==> config.mk <==
export PLATFORM = asap7
export DESIGN_NAME = tdc_result_buffer
export DESIGN_NICKNAME = d
export VERILOG_FILES = /design/src/rtl/tdc_pkg.sv /design/src/rtl/tdc_result_fifo_mem.sv /design/src/rtl/tdc_result_buffer.sv
export SDC_FILE = /design/constraint.sdc
export NUM_CORES = 1
export LEC_CHECK = 0
export ABC_CLOCK_PERIOD_IN_PS = 570
export BUFFER_PORTS_ARGS = -buffer_cell BUFx4_ASAP7_75t_R
export CORE_ASPECT_RATIO = 0.6
export CORE_UTILIZATION = 55
export CORNER = TC
export CTS_BUF_LIST = BUFx4_ASAP7_75t_R
export CTS_CLUSTER_SIZE = 20
export DETAILED_ROUTE_END_ITERATION = 6
export PLACE_DENSITY_LB_ADDON = 0.25
export SYNTH_ARGS = -nofsm -noshare
export SYNTH_HDL_FRONTEND = slang
export SYNTH_SLANG_ARGS = --single-unit
==> constraint.sdc <==
# times in ps, capacitances in fF
create_clock -name clk -period 570 [get_ports clk]
set_input_delay 114 -clock clk [delete_from_list [all_inputs] [get_ports clk]]
set_output_delay 114 -clock clk [all_outputs]
set_load 10 [all_outputs]
==> src/rtl/tdc_pkg.sv <==
// Shared TDC result types and default widths, common to the read controller
// and the result buffer.
package tdc_pkg;
    localparam int TDC_ADDR_W = 4;
    localparam int TDC_DATA_W = 28;
    localparam int TDC_DEPTH  = 16;
    localparam int TDC_CNT_W  = 8;

    typedef struct packed {
        logic [TDC_ADDR_W-1:0] addr;
        logic [TDC_DATA_W-1:0] data;
    } tdc_result_t;
endpackage

==> src/rtl/tdc_result_fifo_mem.sv <==
// Register-array storage for the result FIFO.
// It has one synchronous write port and one combinational read port.
module tdc_result_fifo_mem #(
    parameter int DEPTH = 16,
    parameter int WIDTH = 32
) (
    input  logic                     clk,
    input  logic                     we,
    input  logic [$clog2(DEPTH)-1:0] waddr,
    input  logic [WIDTH-1:0]         wdata,
    input  logic [$clog2(DEPTH)-1:0] raddr,
    output logic [WIDTH-1:0]         rdata
);
    logic [WIDTH-1:0] mem [DEPTH];

    always_ff @(posedge clk) begin
        if (we) mem[waddr] <= wdata;
    end

    assign rdata = mem[raddr];
endmodule

==> src/rtl/tdc_result_buffer.sv <==
// Masked first-word-fall-through FIFO for TDC results.
// A full FIFO drops new results and counts them, so it never stalls the read controller.
module tdc_result_buffer
    import tdc_pkg::*;
#(
    parameter int ADDR_W = TDC_ADDR_W,
    parameter int DATA_W = TDC_DATA_W,
    parameter int DEPTH  = TDC_DEPTH,
    parameter int CNT_W  = TDC_CNT_W
) (
    input  logic                     clk,
    input  logic                     reset,
    input  logic                     in_valid,
    input  logic [ADDR_W-1:0]        in_addr,
    input  logic [DATA_W-1:0]        in_data,
    input  logic [2**ADDR_W-1:0]     chan_en,
    input  logic                     clear,
    output logic                     out_valid,
    input  logic                     out_ready,
    output logic [ADDR_W-1:0]        out_addr,
    output logic [DATA_W-1:0]        out_data,
    output logic [$clog2(DEPTH):0]   level,
    output logic                     full,
    output logic [CNT_W-1:0]         drop_cnt
);
    localparam int PTR_W = $clog2(DEPTH);
    localparam int ENT_W = ADDR_W + DATA_W;

    logic [PTR_W-1:0] wr_ptr, rd_ptr;
    logic             run;
    logic             push_req, pop, push_ok, drop;
    logic [ENT_W-1:0] head;

    // The first edge after reset release only arms the block.
    // It accepts no traffic, so release is effectively synchronous.
    always_ff @(posedge clk or posedge reset) begin
        if (reset) run <= 1'b0;
        else       run <= 1'b1;
    end

    assign out_valid = (level != '0);
    assign full      = (level == (PTR_W+1)'(DEPTH));
    assign push_req  = run & in_valid & chan_en[in_addr];
    assign pop       = run & out_valid & out_ready;
    assign push_ok   = push_req & (~full | pop);
    assign drop      = push_req & full & ~pop;

    always_ff @(posedge clk or posedge reset) begin
        if (reset) begin
            wr_ptr   <= '0;
            rd_ptr   <= '0;
            level    <= '0;
            drop_cnt <= '0;
        end else if (clear) begin
            wr_ptr   <= '0;
            rd_ptr   <= '0;
            level    <= '0;
            drop_cnt <= '0;
        end else begin
            if (push_ok) wr_ptr <= wr_ptr + 1'b1;
            if (pop)     rd_ptr <= rd_ptr + 1'b1;
            case ({push_ok, pop})
                2'b10:   level <= level + 1'b1;
                2'b01:   level <= level - 1'b1;
                default: level <= level;
            endcase
            if (drop && drop_cnt != '1) drop_cnt <= drop_cnt + 1'b1;
        end
    end

    tdc_result_fifo_mem #(.DEPTH(DEPTH), .WIDTH(ENT_W)) u_mem (
        .clk   (clk),
        .we    (push_ok & ~clear),
        .waddr (wr_ptr),
        .wdata ({in_addr, in_data}),
        .raddr (rd_ptr),
        .rdata (head)
    );

    // Stale storage stays hidden while the FIFO is empty.
    assign out_addr = out_valid ? head[ENT_W-1:DATA_W] : '0;
    assign out_data = out_valid ? head[DATA_W-1:0]     : '0;
endmodule

# [Word level (Yosys, flattened, before mapping)]
# Memory sizes are Yosys's and may differ from the RTL's.
# Cells that the tools add are included.
[classes] div=0 n_shift=0 mul=0 magnitude_cmp=1 muxes=14 eq_ne=4 n_reduce_logical=6 bitwise=12 n_addsub=5
[ops] op="$mux W28" n=1
[ops] op="$mux W4" n=5
[ops] op="$mux W8" n=2
[ops] op="$pmux W5 S2" n=1
[ops] op="$add A4 B1 Y4 const B" n=2
[ops] op="$add A8 B1 Y8 const B" n=1
[ops] op="$and A1 B1 Y1" n=8
[ops] op="$ne A8 B8 Y1 const B" n=1
[ops] op="$reduce_bool A2 Y1" n=3
[ops] op="$add A5 B1 Y5 const B" n=1
[ops] op="$eq A5 B5 Y1 const B" n=1
[ops] op="$lt A4 B5 Y1 const B" n=1
[ops] op="$mux W5" n=1
[ops] op="$reduce_bool A5 Y1" n=1
[ops] op="$sub A5 B1 Y5 const B" n=1
[ops] op="$bmux W1 S4" n=1
[ops] op="$mux W1" n=3
[ops] op="$not A1 Y1" n=3
[ops] op="$reduce_bool A3 Y1" n=1
[ops] op="$eq A2 B1 Y1 const B" n=1
[ops] op="$eq A2 B2 Y1 const B" n=1
[ops] op="$logic_and A1 B1 Y1" n=1
[ops] op="$or A1 B1 Y1" n=1
[totals] wordCells=48 n_memories=1 mem_bits_rw=512 reg_bits=22 input_bits=53 latch_bits=0 out_inout_bits=47 mem_bits_ro=0
[mem_list] memory="u_mem.mem" words=16 word_bits=32 rd=1 rd_clocked_by_memory_dff=0 write_ports=1 line_no="tdc_result_fifo_mem.sv:14" rtl="logic [WIDTH-1:0] mem [DEPTH];"

# [Depth between registers and ports, before layout]
# Gate-level depths: netlist of run 1.
[logic_depth] depth_word=8 ltp_mapped=12 ltp_nobuf=10

# [Modules after synthesis]
# Synthesis of run 1 repeated with hierarchy kept, for this count alone.
[hier_totals] hier_cells=2884 area_unflattened_um2=371.090
[by_module_without_submodules] module="tdc_result_fifo_mem" area_per_inst_um2=344.963 seq_area_each_um2=149.299 n_inst=1 cells_each=2673
[by_module_without_submodules] module="tdc_result_buffer" area_per_inst_um2=26.127 seq_area_each_um2=8.340 n_inst=1 cells_each=211

# [Worst setup path before layout of run 1]
# OpenSTA, ideal clock, no wires.
[synth_timing] path_kind="input to register" startpoint="input in_addr[1]" endpoint="register level[3]" setup_time_ps=28.3 path_buffers=2 arrival_ps=460.8 stages=12 path_slack_ps=80.9 t_required_ps=541.7 path_cell_list="BUFx2 -> OR2x2 -> AO211x2 -> OA211x2 -> AO221x1 -> BUFx2 -> INVx1 -> FAx1 -> FAx1 -> XOR2x2 -> OR4x1 -> OAI21x1"
[synth_via] elab_chain_cells=7 word_cells_on_any_way=9 cone_classes="eq/ne: 2; mux: 4; bitwise: 2; reduce/logical: 1"
[synth_lines] element="start: declaration" line_no="tdc_result_buffer.sv:14" rtl="input logic [ADDR_W-1:0] in_addr,"
[synth_lines] element="$bmux W1 S4 *" line_no="tdc_result_buffer.sv:43" rtl="assign push_req = run & in_valid & chan_en[in_addr];"
[synth_lines] element="$mux W1 (not written as such) *" line_no="tdc_result_buffer.sv:43"
[synth_lines] element="$and A1 B1 Y1 *" line_no="tdc_result_buffer.sv:43"
[synth_lines] element="$and A1 B1 Y1 *" line_no="tdc_result_buffer.sv:45" rtl="assign push_ok = push_req & (~full | pop);"
[synth_lines] element="$eq A2 B1 Y1 or $eq A2 B2 Y1 (tied branches)" line_no="tdc_result_buffer.sv:62" rtl="case ({push_ok, pop})"
[synth_lines] element="$pmux W5 S2" line_no="tdc_result_buffer.sv:62"
[synth_lines] element="$mux W5" line_no="tdc_result_buffer.sv:54" rtl="end else if (clear) begin"
[synth_lines] element="end signal: assignment" line_no="tdc_result_buffer.sv:63" rtl="2'b10: level <= level + 1'b1;"
[synth_lines] element="end signal: assignment" line_no="tdc_result_buffer.sv:64" rtl="2'b01: level <= level - 1'b1;"
[synth_lines] element="end signal: assignment" line_no="tdc_result_buffer.sv:65" rtl="default: level <= level;"
[synth_lines] element="end: declaration" line_no="tdc_result_buffer.sv:22" rtl="output logic [$clog2(DEPTH):0] level,"
# Mark *: on every way between the ends. The rest lies on a longest branch, timed or not. The select of a mux whose other input is x is not followed.
# A chain may end at the register's enable or synchronous reset.

# [Worst setup path after layout of run 1]
[layout_timing] startpoint="register rd_ptr[1]" endpoint="output out_data[14]"
[layout_via] elab_chain_cells=2
[layout_lines] element="start: declaration" line_no="tdc_result_buffer.sv:29" rtl="logic [PTR_W-1:0] wr_ptr, rd_ptr;"
[layout_lines] element="start signal: assignment" line_no="tdc_result_buffer.sv:61" rtl="if (pop) rd_ptr <= rd_ptr + 1'b1;"
[layout_lines] element="$mem_v2 Z16 W32"
[layout_lines] element="$mux W28" line_no="tdc_result_buffer.sv:82" rtl="assign out_data = out_valid ? head[DATA_W-1:0] : '0;"
[layout_lines] element="end: declaration" line_no="tdc_result_buffer.sv:21" rtl="output logic [DATA_W-1:0] out_data,"
# No other way between the ends.

==> results of run 1 <==
-- power by group through the flow --
stage	Clock (mW)	Combinational (mW)	Sequential [mW]
detailed placement	0	1.06	1.27
CTS	0.795	1.06	1.23
global route	0.837	1.13	1.23
floorplan	0	0.837	1.26
global placement	0	1.05	1.27
finish	0.792	1.10	1.23
-- cell type report --
cell class | count | share of cell area (%)
tap | 188 | 1.38
timing repair inverter | 2 | 0.0293
multi-input combinational | 1907 | 46.9
clock inverter | 17 | 0.252
inverter | 289 | 3.20
tie | 23 | 0.252
timing repair buffer | 164 | 5.21
sequential | 534 | 39.5
clock buffer | 125 | 3.20
-- sequential cells by signal, indices dropped and copies added (netlist names) --
register / flops
run: 1
u_mem.mem: 512
rd_ptr: 4
level: 5
wr_ptr: 4
drop_cnt: 8
-- placed cells by master, fill, tap and decap left out, types with 24 or more instances in the layout --
| cell type | instances |
|---|---|
| NAND2x1 | 758 |
| OA21x2 | 548 |
| DFFHQNx1 | 512 |
| INVx1 | 285 |
| OA211x2 | 263 |
| BUFx4 | 215 |
| OR3x1 | 143 |
| AND3x1 | 76 |
| BUFx3 | 26 |
| NAND2x2 | 24 |
-- logic make-up (layout without fill, tap and decap cells) --
kind of cell	Yosys count	in the layout	synth area share, %
flip-flops	534	534	41.4
buffers and inverters	555	597	9.84
AO/OA/AOI/OAI	840	840	23.9
other	1	23	0.0115
adder cells (fa/ha/maj)	2	2	0.107
XOR/XNOR	7	7	0.295
AND/OR/NAND/NOR	1058	1058	24.5
-- cell usage after synthesis (3+ instances only) --
master       instances
BUFx3               54
OR4x1               12
NAND2x1            782
AO211x2              5
BUFx2              167
AOI211x1             3
OR3x1              143
OR5x1               10
INVx1              287
OAI21x1             10
BUFx4f               3
AND3x1              76
DFFHQNx1           512
BUFx6f              30
BUFx12f             12
OA21x2             548
DFFASRHQNx1         22
NAND3x1              3
NOR2x1               5
OR2x2                8
XOR2x2               4
XNOR2x2              3
AOI21x1              3
OA211x2            263
AND2x2              16
-- worst register-to-register path, stage delays in order (launching register included) --
cell	delay, ps
DFFASRHQNx1	88
AND4x1	48
NAND2x1	17
NAND3x1	41
AO221x1	56
INVx1	28
FAx1	49
FAx1	39
XOR2x2	39
OR4x1	42
OAI21x1	10
-- per-stage QoR --
stage | cells | total power [mW] | utilization [%] | setup TNS [ps]
floorplan | 3019 | 2.10 | - | 0
global placement | 3086 | 2.32 | 55.2 | 0
detailed placement | 3086 | 2.32 | 55.2 | 0
CTS | 3228 | 3.08 | 57.2 | -5.50
global route | 3249 | 3.20 | 58.0 | -56.4
finish | 3249 | 3.12 | 58.0 | -306
-- worst max path at each step --
stage,from,endpoint,slack [ps],depth (start not counted)
CTS,rd_ptr[1],out_data[11],-2,8
global route,rd_ptr[1],out_data[11],-16,8
finish,rd_ptr[1],out_data[14],-42,8
floorplan,in_addr[1],level[3],81,12
global placement,in_addr[0],level[3],38,11
detailed placement,in_addr[0],level[3],28,11
-- timing repair --
item / CTS / global route
setup buffers: 0 / 13
gates resized for setup: 8 / 67
cloned: 0 / 8
endpoints found under the setup margin: 29 / 30
pin swaps: 0 / 31
-- layer usage --
layer,wire length [um],part of all wire (%),up-vias,global-route usage (%)
M1,-,-,9885,-
M2,3280,39,14500,29.6
M3,3750,45,1686,22.6
M4,1090,13,235,4.34
M5,185,2.2,2,1.83
M6,0,0,2,0
M7,0,0,-,0
==> impl_metrics.tcl, run 1 <==
set metrics [dict create \
    syn_area_per_cell_um2 0.127 \
    routedWlPerCell_um 2.56 \
    slew-limit-headroom_pct 37.7 \
    holdPathStages 2 \
    antenna_cells 0 \
    chipHeight_um 22.4 \
    hold_slack_ps 33.4 \
    slowest_delay_ps 67 \
    internal_power_mw 2.08 \
    numPortBuffers 99 \
    cts_hold_buf 0 \
    finalWorstSetupSlack_ps -42.1 \
    cts_root_buf "BUFx4" \
    overflow 0 \
    syn_area_um2 381 \
    rsz0062_at_grt "yes" \
    synthFlopType "DFFHQNx1" \
    cp.buffers_inverters 3 \
    p_comb_share_pct 35.1 \
    start_kind "flop" \
    p_per_area_mw_per_mm2 7820 \
    p_leak_nw 414 \
    layout-drive-gt1-share_pct 38.6 \
    multi_input_area_um2 187 \
    finClkSkew_ps 8.62 \
    ys_async_sr_fraction_pct 4.12 \
    r2r_slack_ps 95 \
    area_growth_pct 4.67 \
    place_area_um2 379 \
    grt_usage_pct 11.9 \
    crit_chain "BUFx10 > BUFx16f > NAND2x1 > OA211x2 > OR3x1 > AND3x1 > OA21x2 > BUFx4" \
    synth_top_area_share_pct 39.2 \
    cts_sinks 534 \
    period_minus_slack_ps 612 \
    hpwl_um 4630 \
    yosysSeqAreaShare_pct 41.4 \
    grt_pass1_vias 23000 \
    crit_slowest_cell "DFFASRHQNx1" \
    worstHoldPathType "input port to flop" \
    initial_core_util_pct 55.5 \
    synthCells 2997 \
    cts_buffers 87 \
    finalNetCount 3063 \
    fin_area_um2 399 \
    seqPwrFrac_pct 39.4 \
    post-route-drc-count 0 \
    ys_warn_count 1 \
    crit_path_end_kind "primary output" \
    h-tree-depth 3 \
    ys_ff_latch 534 \
    rows 75 \
    vias 26300 \
    synth_area_leader_cell "DFFHQNx1" \
    arrival_ps 498 \
    hold_end "drop_cnt[7]" \
    p_switching_mw 1.03 \
    drtIter0Drc 495 \
    violations "negative setup slack" \
    via_per_inst 8.08 \
    pin_count 100 \
    gp_congestion 0.562 \
    grt_max_degree 131 \
    dieWidth_um 36.0 \
    clkTransAtPathRegs_ps 19 \
    irDropWorstVdd_mv 4.41 \
    cp_top_family "buffers and inverters" \
    timing_hold_violations_final 0 \
    totalWireLength_um 8310 \
    yosysUniqueCellTypes 36 \
    place_ws_ps 28.5 \
    ctsLongestPathBuffers 3 \
    clock_latency_ps 110 \
    cts_tree "done" \
    switching_share_pct 33.2 \
    maxCapViolations 0 \
    clkPwrFrac_pct 25.4 \
    dieArea_um2 805 \
    seq_area_um2 158 \
    hold_start "clear" \
    rr_startpoint "level[2]" \
    synth_area_leaders "DFFHQNx1, NAND2x1, OA21x2" \
    fmax_mhz 1630 \
    cp_max_fo 74 \
    rr_endpoint "level[3]" \
    grt_pass1_wl_um 12400 \
    status "finished with violations" \
    core_um2 687 \
    reg2regPathDepth 10 \
    worst-endpoint-required_ps 456 \
    critPathKind "flop to primary output" \
    worst_slew_pin_slew_ps 199 \
    nFillCells 3438 \
    finalCritPeriodShare_pct 107 \
    finalSetupViolCount 10 \
    ant_nets 0 \
    dr.pass1.iters 5 \
    report.final.slew_viol_count 0 \
]
Power figures use the tool's default switching activity.
==> inputs of run 2 (changes only) <==
RECOVER_POWER = 50   (was not set)
==> run 2 against run 1 <==
  * The run ends with max-slew violations, negative setup slack unresolved
  * First-iteration DRC count increased by 4.4%
  * Cell count did not move
  * Maximum frequency rose by 0.96%
==> impl_metrics.tcl, run 2 (same netlist as run 1, synthesis figures left out) <==
set metrics [dict create \
    status "finished with violations" \
    violations "max-slew violations, negative setup slack" \
    irDropWorstVdd_mv 4.24 \
    critPathKind "flop to primary output" \
    grt_usage_pct 11.9 \
    grt_pass1_wl_um 12400 \
    overflow 0 \
    maxCapViolations 0 \
    antenna_cells 0 \
    vias 26200 \
    nFillCells 3457 \
    dr.pass1.iters 4 \
    clock_latency_ps 111 \
    finalNetCount 3063 \
    p_per_area_mw_per_mm2 7850 \
    cts_buffers 87 \
    slew-limit-headroom_pct -19.3 \
    rsz0062_at_grt "yes" \
    rows 75 \
    p_leak_nw 408 \
    top_regs "u_mem.mem (512), drop_cnt (8), level (5)" \
    worst_slew_pin_slew_ps 382 \
    finClkSkew_ps 9.46 \
    top_register "u_mem.mem" \
    final_common_cell "NAND2x1" \
    layout_common_cells "NAND2x1, OA21x2, DFFHQNx1" \
    pin_count 100 \
    cts_hold_buf 0 \
    period_minus_slack_ps 606 \
    routedWlPerCell_um 2.56 \
    ctsLongestPathBuffers 3 \
    cp_max_fo 74 \
    totalWireLength_um 8320 \
    hpwl_um 4630 \
    area_growth_pct 4.18 \
    power_mw 3.12 \
    initial_core_util_pct 55.5 \
    layout-drive-gt1-share_pct 38.6 \
    dieWidth_um 36.0 \
    drtIter0Drc 517 \
    gp_congestion 0.562 \
    clkTransAtPathRegs_ps 19 \
    finalSetupViolCount 9 \
    chipHeight_um 22.4 \
    report.final.slew_viol_count 581 \
    crit_path_end_kind "primary output" \
    finalWorstSetupSlack_ps -36.3 \
    grt_max_degree 131 \
    cts_sinks 534 \
    cts_root_buf "BUFx4" \
    via_per_inst 8.06 \
    grt_pass1_vias 23000 \
    h-tree-depth 3 \
    ant_nets 0 \
    worst-endpoint-required_ps 456 \
    fin_area_um2 397 \
    post-route-drc-count 0 \
    largest_register_ffs 512 \
    wl_m4_um 1100 \
    arrival_ps 492 \
    dieArea_um2 805 \
    timing_hold_violations_final 0 \
    hold_slack_ps 33.4 \
    place_area_um2 379 \
    fmax_mhz 1650 \
    start_kind "flop" \
    wl_m3_um 3760 \
    numPortBuffers 99 \
    cts_tree "done" \
    finalCritPeriodShare_pct 106 \
    m2_length_um 3280 \
    worstHoldPathType "input port to flop" \
    core_um2 687 \
]
## run 2: what timing repair did
item,4_1_cts,5_1_grt
setup buffers,0,13
gates resized for setup,8,67
pin swaps,0,31
gates cloned,0,8
endpoints found under the setup margin,29,30
## run 2: routing by layer
layer  global-route usage (%)  vias up
M6                          0        2
M4                       4.34      243
M1                          -     9885
M2                       29.6    14400
M3                       22.6     1675
M5                       1.83        2
M7                          0        -
## run 2: cell type report
| type | instances | area, um2 | share of cell area, % |
|---|---|---|---|
| multi-input cells | 1907 | 187 | 47.2 |
| flip-flops and latches | 534 | 158 | 39.7 |
| repair buffers | 164 | 18.9 | 4.77 |
| clock buffers | 125 | 12.8 | 3.22 |
| inverters | 289 | 12.7 | 3.21 |
| well taps | 188 | 5.48 | 1.38 |
| clock inverters | 17 | 1.01 | 0.254 |
| tie cells | 23 | 1.01 | 0.254 |
| repair inverters | 2 | 0.117 | 0.0294 |
## run 2: power breakdown
group | internal (mW) | total, mW | switching [mW]
Combinational | 0.504 | 1.09 | 0.589
Clock | 0.395 | 0.793 | 0.398
Sequential | 1.18 | 1.23 | 0.0493
Total | 2.08 | 3.12 | 1.04
## run 2: critical path, stage by stage, from the launching register on
cell	delay (ps)
DFFASRHQNx1	67
BUFx10	35
BUFx16f	32
NAND2x1	39
OA211x2	33
OR3x1	18
AND3x1	30
OA21x2	29
BUFx4	37
## run 2: per-stage QoR
stage / worst slack, ps / cells / util [%] / setup TNS (ps)
6_report: -36.3 / 3249 / 57.8 / -246
5_1_grt: -15.9 / 3249 / 57.8 / -56.0
3_3_place_gp: 38.0 / 3086 / 55.2 / 0
4_1_cts: -1.94 / 3228 / 57.2 / -5.50
2_1_floorplan: 80.9 / 3019 / - / 0
3_5_place_dp: 28.5 / 3086 / 55.2 / 0
## run 2: final timing paths
path | endpoint | slack [ps] | cells after the start | start
hold / removal | drop_cnt[7] | 33 | 2 | clear
setup reg to reg | u_mem.mem[11][14] | 42 | 7 | level[2]
min in group asynchronous | wr_ptr[0] | 57 | 2 | reset
setup / recovery | out_data[19] | -36 | 8 | rd_ptr[1]
hold reg to reg | level[0] | 59 | 1 | level[0]
max in group asynchronous | wr_ptr[3] | 475 | 2 | reset
==> inputs of run 3 (changes only) <==
SLEW_MARGIN = 40   (was not set)
SYNTH_HIERARCHICAL = 1   (was not set)
SYNTH_MINIMUM_KEEP_SIZE = 0   (was not set)
==> run 3 against run 2 <==
  * The flow still finishes with violations (max-slew violations, negative setup slack)
  * Global-route usage about the same
  * Via count down 4.6%
  * Critical path depth grew 1
  * Wire length shrank 2.7%
  * Synthesized cell count fell by 3.8%
  * Register-to-register slack better by 4 ps
  * Cell count is 2.6% lower
  * Worst hold slack got worse by 17 ps
  * Critical path type unchanged
  * Critical endpoint is now out_data[14]
  * Largest cell class unchanged
==> impl_metrics.tcl, run 3 <==
set metrics [dict create \
    cts_buffers 86 \
    arrival_ps 463 \
    m2_length_um 3320 \
    cts_root_buf "BUFx4" \
    postLayoutCoreUtil_pct 58.2 \
    critPathKind "flop to primary output" \
    finalSetupViolCount 1 \
    drtIter0Drc 693 \
    worst-endpoint-required_ps 456 \
    ctsLongestPathBuffers 3 \
    antenna_cells 0 \
    worstHoldPathType "input port to async pin" \
    place_area_um2 369 \
    largest_register_ffs 512 \
    p_per_area_mw_per_mm2 8030 \
    worst_slew_pin_slew_ps 355 \
    maxCapViolations 0 \
    crit_path_end_kind "primary output" \
    post-route-drc-count 0 \
    hpwl_um 4640 \
    clkTransAtPathRegs_ps 20 \
    totalWireLength_um 8090 \
    synth_comb_area_leader "compound AO/OA/AOI/OAI gates" \
    yosysUniqueCellTypes 40 \
    nFillCells 3338 \
    dieWidth_um 35.5 \
    grt_pass1_wl_um 11900 \
    reg2regPathDepth 8 \
    wl_m4_um 1050 \
    rows 74 \
    h-tree-depth 3 \
    synth_compound_area_share_pct 24.0 \
    finalWorstSetupSlack_ps -6.79 \
    synth-xor-area-share_pct 0.259 \
    overflow 0 \
    crit_slowest_cell "DFFASRHQNx1" \
    irDropWorstVdd_mv 4.32 \
    dr.pass1.iters 4 \
    ant_nets 0 \
    instances_no_fill 3164 \
    synthFlopType "DFFHQNx1" \
    syn_area_per_cell_um2 0.129 \
    ys_warn_count 33 \
    synth_fa_ha_area_share_pct 0.110 \
    top_regs "u_mem/mem (512), drop_cnt (8), level (5)" \
    status "finished with violations" \
    routedWlPerCell_um 2.56 \
    fmax_mhz 1730 \
    ys_async_sr_fraction_pct 4.12 \
    area_growth_pct 4.94 \
    numPortBuffers 99 \
    via_per_inst 7.89 \
    clock_latency_ps 109 \
    multi_input_area_um2 175 \
    synthCells 2884 \
    layout-drive-gt1-share_pct 28.0 \
    yosysMostFrequentCell "DFFHQNx1" \
    top_register "u_mem/mem" \
    core_um2 669 \
    grt_usage_pct 11.9 \
    vias 25000 \
    slew-limit-headroom_pct -11.1 \
    synth_top_area_share_pct 40.2 \
    p_leak_nw 379 \
    syn_area_um2 371 \
    synth-simple-area-share_pct 22.7 \
    synth_area_leader_cell "DFFHQNx1" \
    timing_hold_violations_final 0 \
    initial_core_util_pct 55.5 \
    final_common_cell "DFFHQNx1" \
    crit_chain "INVx5 > BUFx6f > BUFx16f > NAND2x1 > OA211x2 > OA33x2 > AND2x4 > AND2x2 > BUFx4" \
    violations "max-slew violations, negative setup slack" \
    slowest_delay_ps 76 \
    finClkSkew_ps 9.50 \
    period_minus_slack_ps 577 \
    seq_area_um2 158 \
    layout_common_cells "DFFHQNx1, AO21x1, NOR2x1" \
    setup_tns_ps -6.79 \
    chipHeight_um 22.1 \
    cts_sinks 534 \
    report.final.slew_viol_count 164 \
    synth_area_leaders "DFFHQNx1, AO21x1, NOR2x1" \
    cts_tree "done" \
    rsz0062_at_grt "yes" \
    dieArea_um2 786 \
    pin_count 100 \
    yosysSeqAreaShare_pct 42.5 \
    fin_area_um2 389 \
    yosys-top-cells-count "DFFHQNx1, AO21x1, NOR2x1, NAND2x1, INVx1" \
    grt_pass1_vias 22100 \
    hold_slack_ps 16.1 \
    finalNetCount 2975 \
    power_mw 3.13 \
    finalCritPeriodShare_pct 101 \
    cts_hold_buf 0 \
    start_kind "flop" \
    wl_m3_um 3530 \
    place_ws_ps 42.7 \
    ys_ff_latch 534 \
    dp.cells 2994 \
    grt_max_degree 77 \
    gp_congestion 0.576 \
    cp_max_fo 64 \
]
==> run 3: cell count changes in the layout (fill, tap and decap cells not counted), moves of 23 or more <==
cell / change
NOR2x1: +444
OA33x2: +65
AND2x2: +33
AND2x4: +32
AO21x1: +454
BUFx6f: +23
NAND2x1: -434
AND3x1: -57
OR3x1: -131
OA21x2: -483
==> run 3: per-layer routing <==
layer  GRT usage [%]  vias to the layer above  part of all wire [%]
M1                 -                     9626                     -
M2              29.7                    13500                    41
M3              21.9                     1570                    44
M4              4.38                      231                    13
M5              2.34                        0                   2.4
M6                 0                        0                     0
M7                 0                        -                     0
==> run 3: area by class of cell <==
cell class | instances | share of cell area (%)
clock buffer | 132 | 3.46
clock inverter | 14 | 0.210
inverter | 294 | 3.37
multi-input combinational | 1803 | 44.9
sequential | 534 | 40.5
tap | 186 | 1.39
tie | 23 | 0.258
timing repair buffer | 177 | 5.89
timing repair inverter | 1 | 0.0150
==> run 3: report_power, final <==
group | switching [mW] | internal, mW
Clock | 0.397 | 0.415
Combinational | 0.521 | 0.537
Sequential | 0.0512 | 1.21
Total | 0.969 | 2.16
==> run 3: what timing repair did <==
action	CTS	global route
pin swaps	0	8
setup buffers	4	4
setup endpoints to repair	32	32
resized for setup	25	111
gates cloned	1	15
==> run 3: cells by family (layout without fill, tap and decap cells) <==
group	count (synthesis)	after routing
and+or+nand+nor	932	932
AOI/OAI and AO/OA	863	863
buffers and inverters	546	618
DFF	534	534
xor gates and xnor gates	6	6
adders and majority gates	2	2
other	1	23
==> run 3: worst max-delay path, delay by kind of cell, from the launching register on <==
family                 cells  cell delay (ps)
buffers and inverters      4              105
AO/OA/AOI/OAI              2               81
flip-flops                 1               76
AND/OR/NAND/NOR            3               57
==> run 3: path summary, 6_finish.rpt <==
kind,slack [ps],to,start
setup / recovery,-7,out_data[14],rd_ptr[1]
hold / removal,16,drop_cnt[6],reset
setup reg to reg,47,u_mem/mem[5][8],level[2]
hold reg to reg,60,level[0],level[0]
max in group asynchronous,442,rd_ptr[3],reset
min in group clk,24,drop_cnt[7],clear
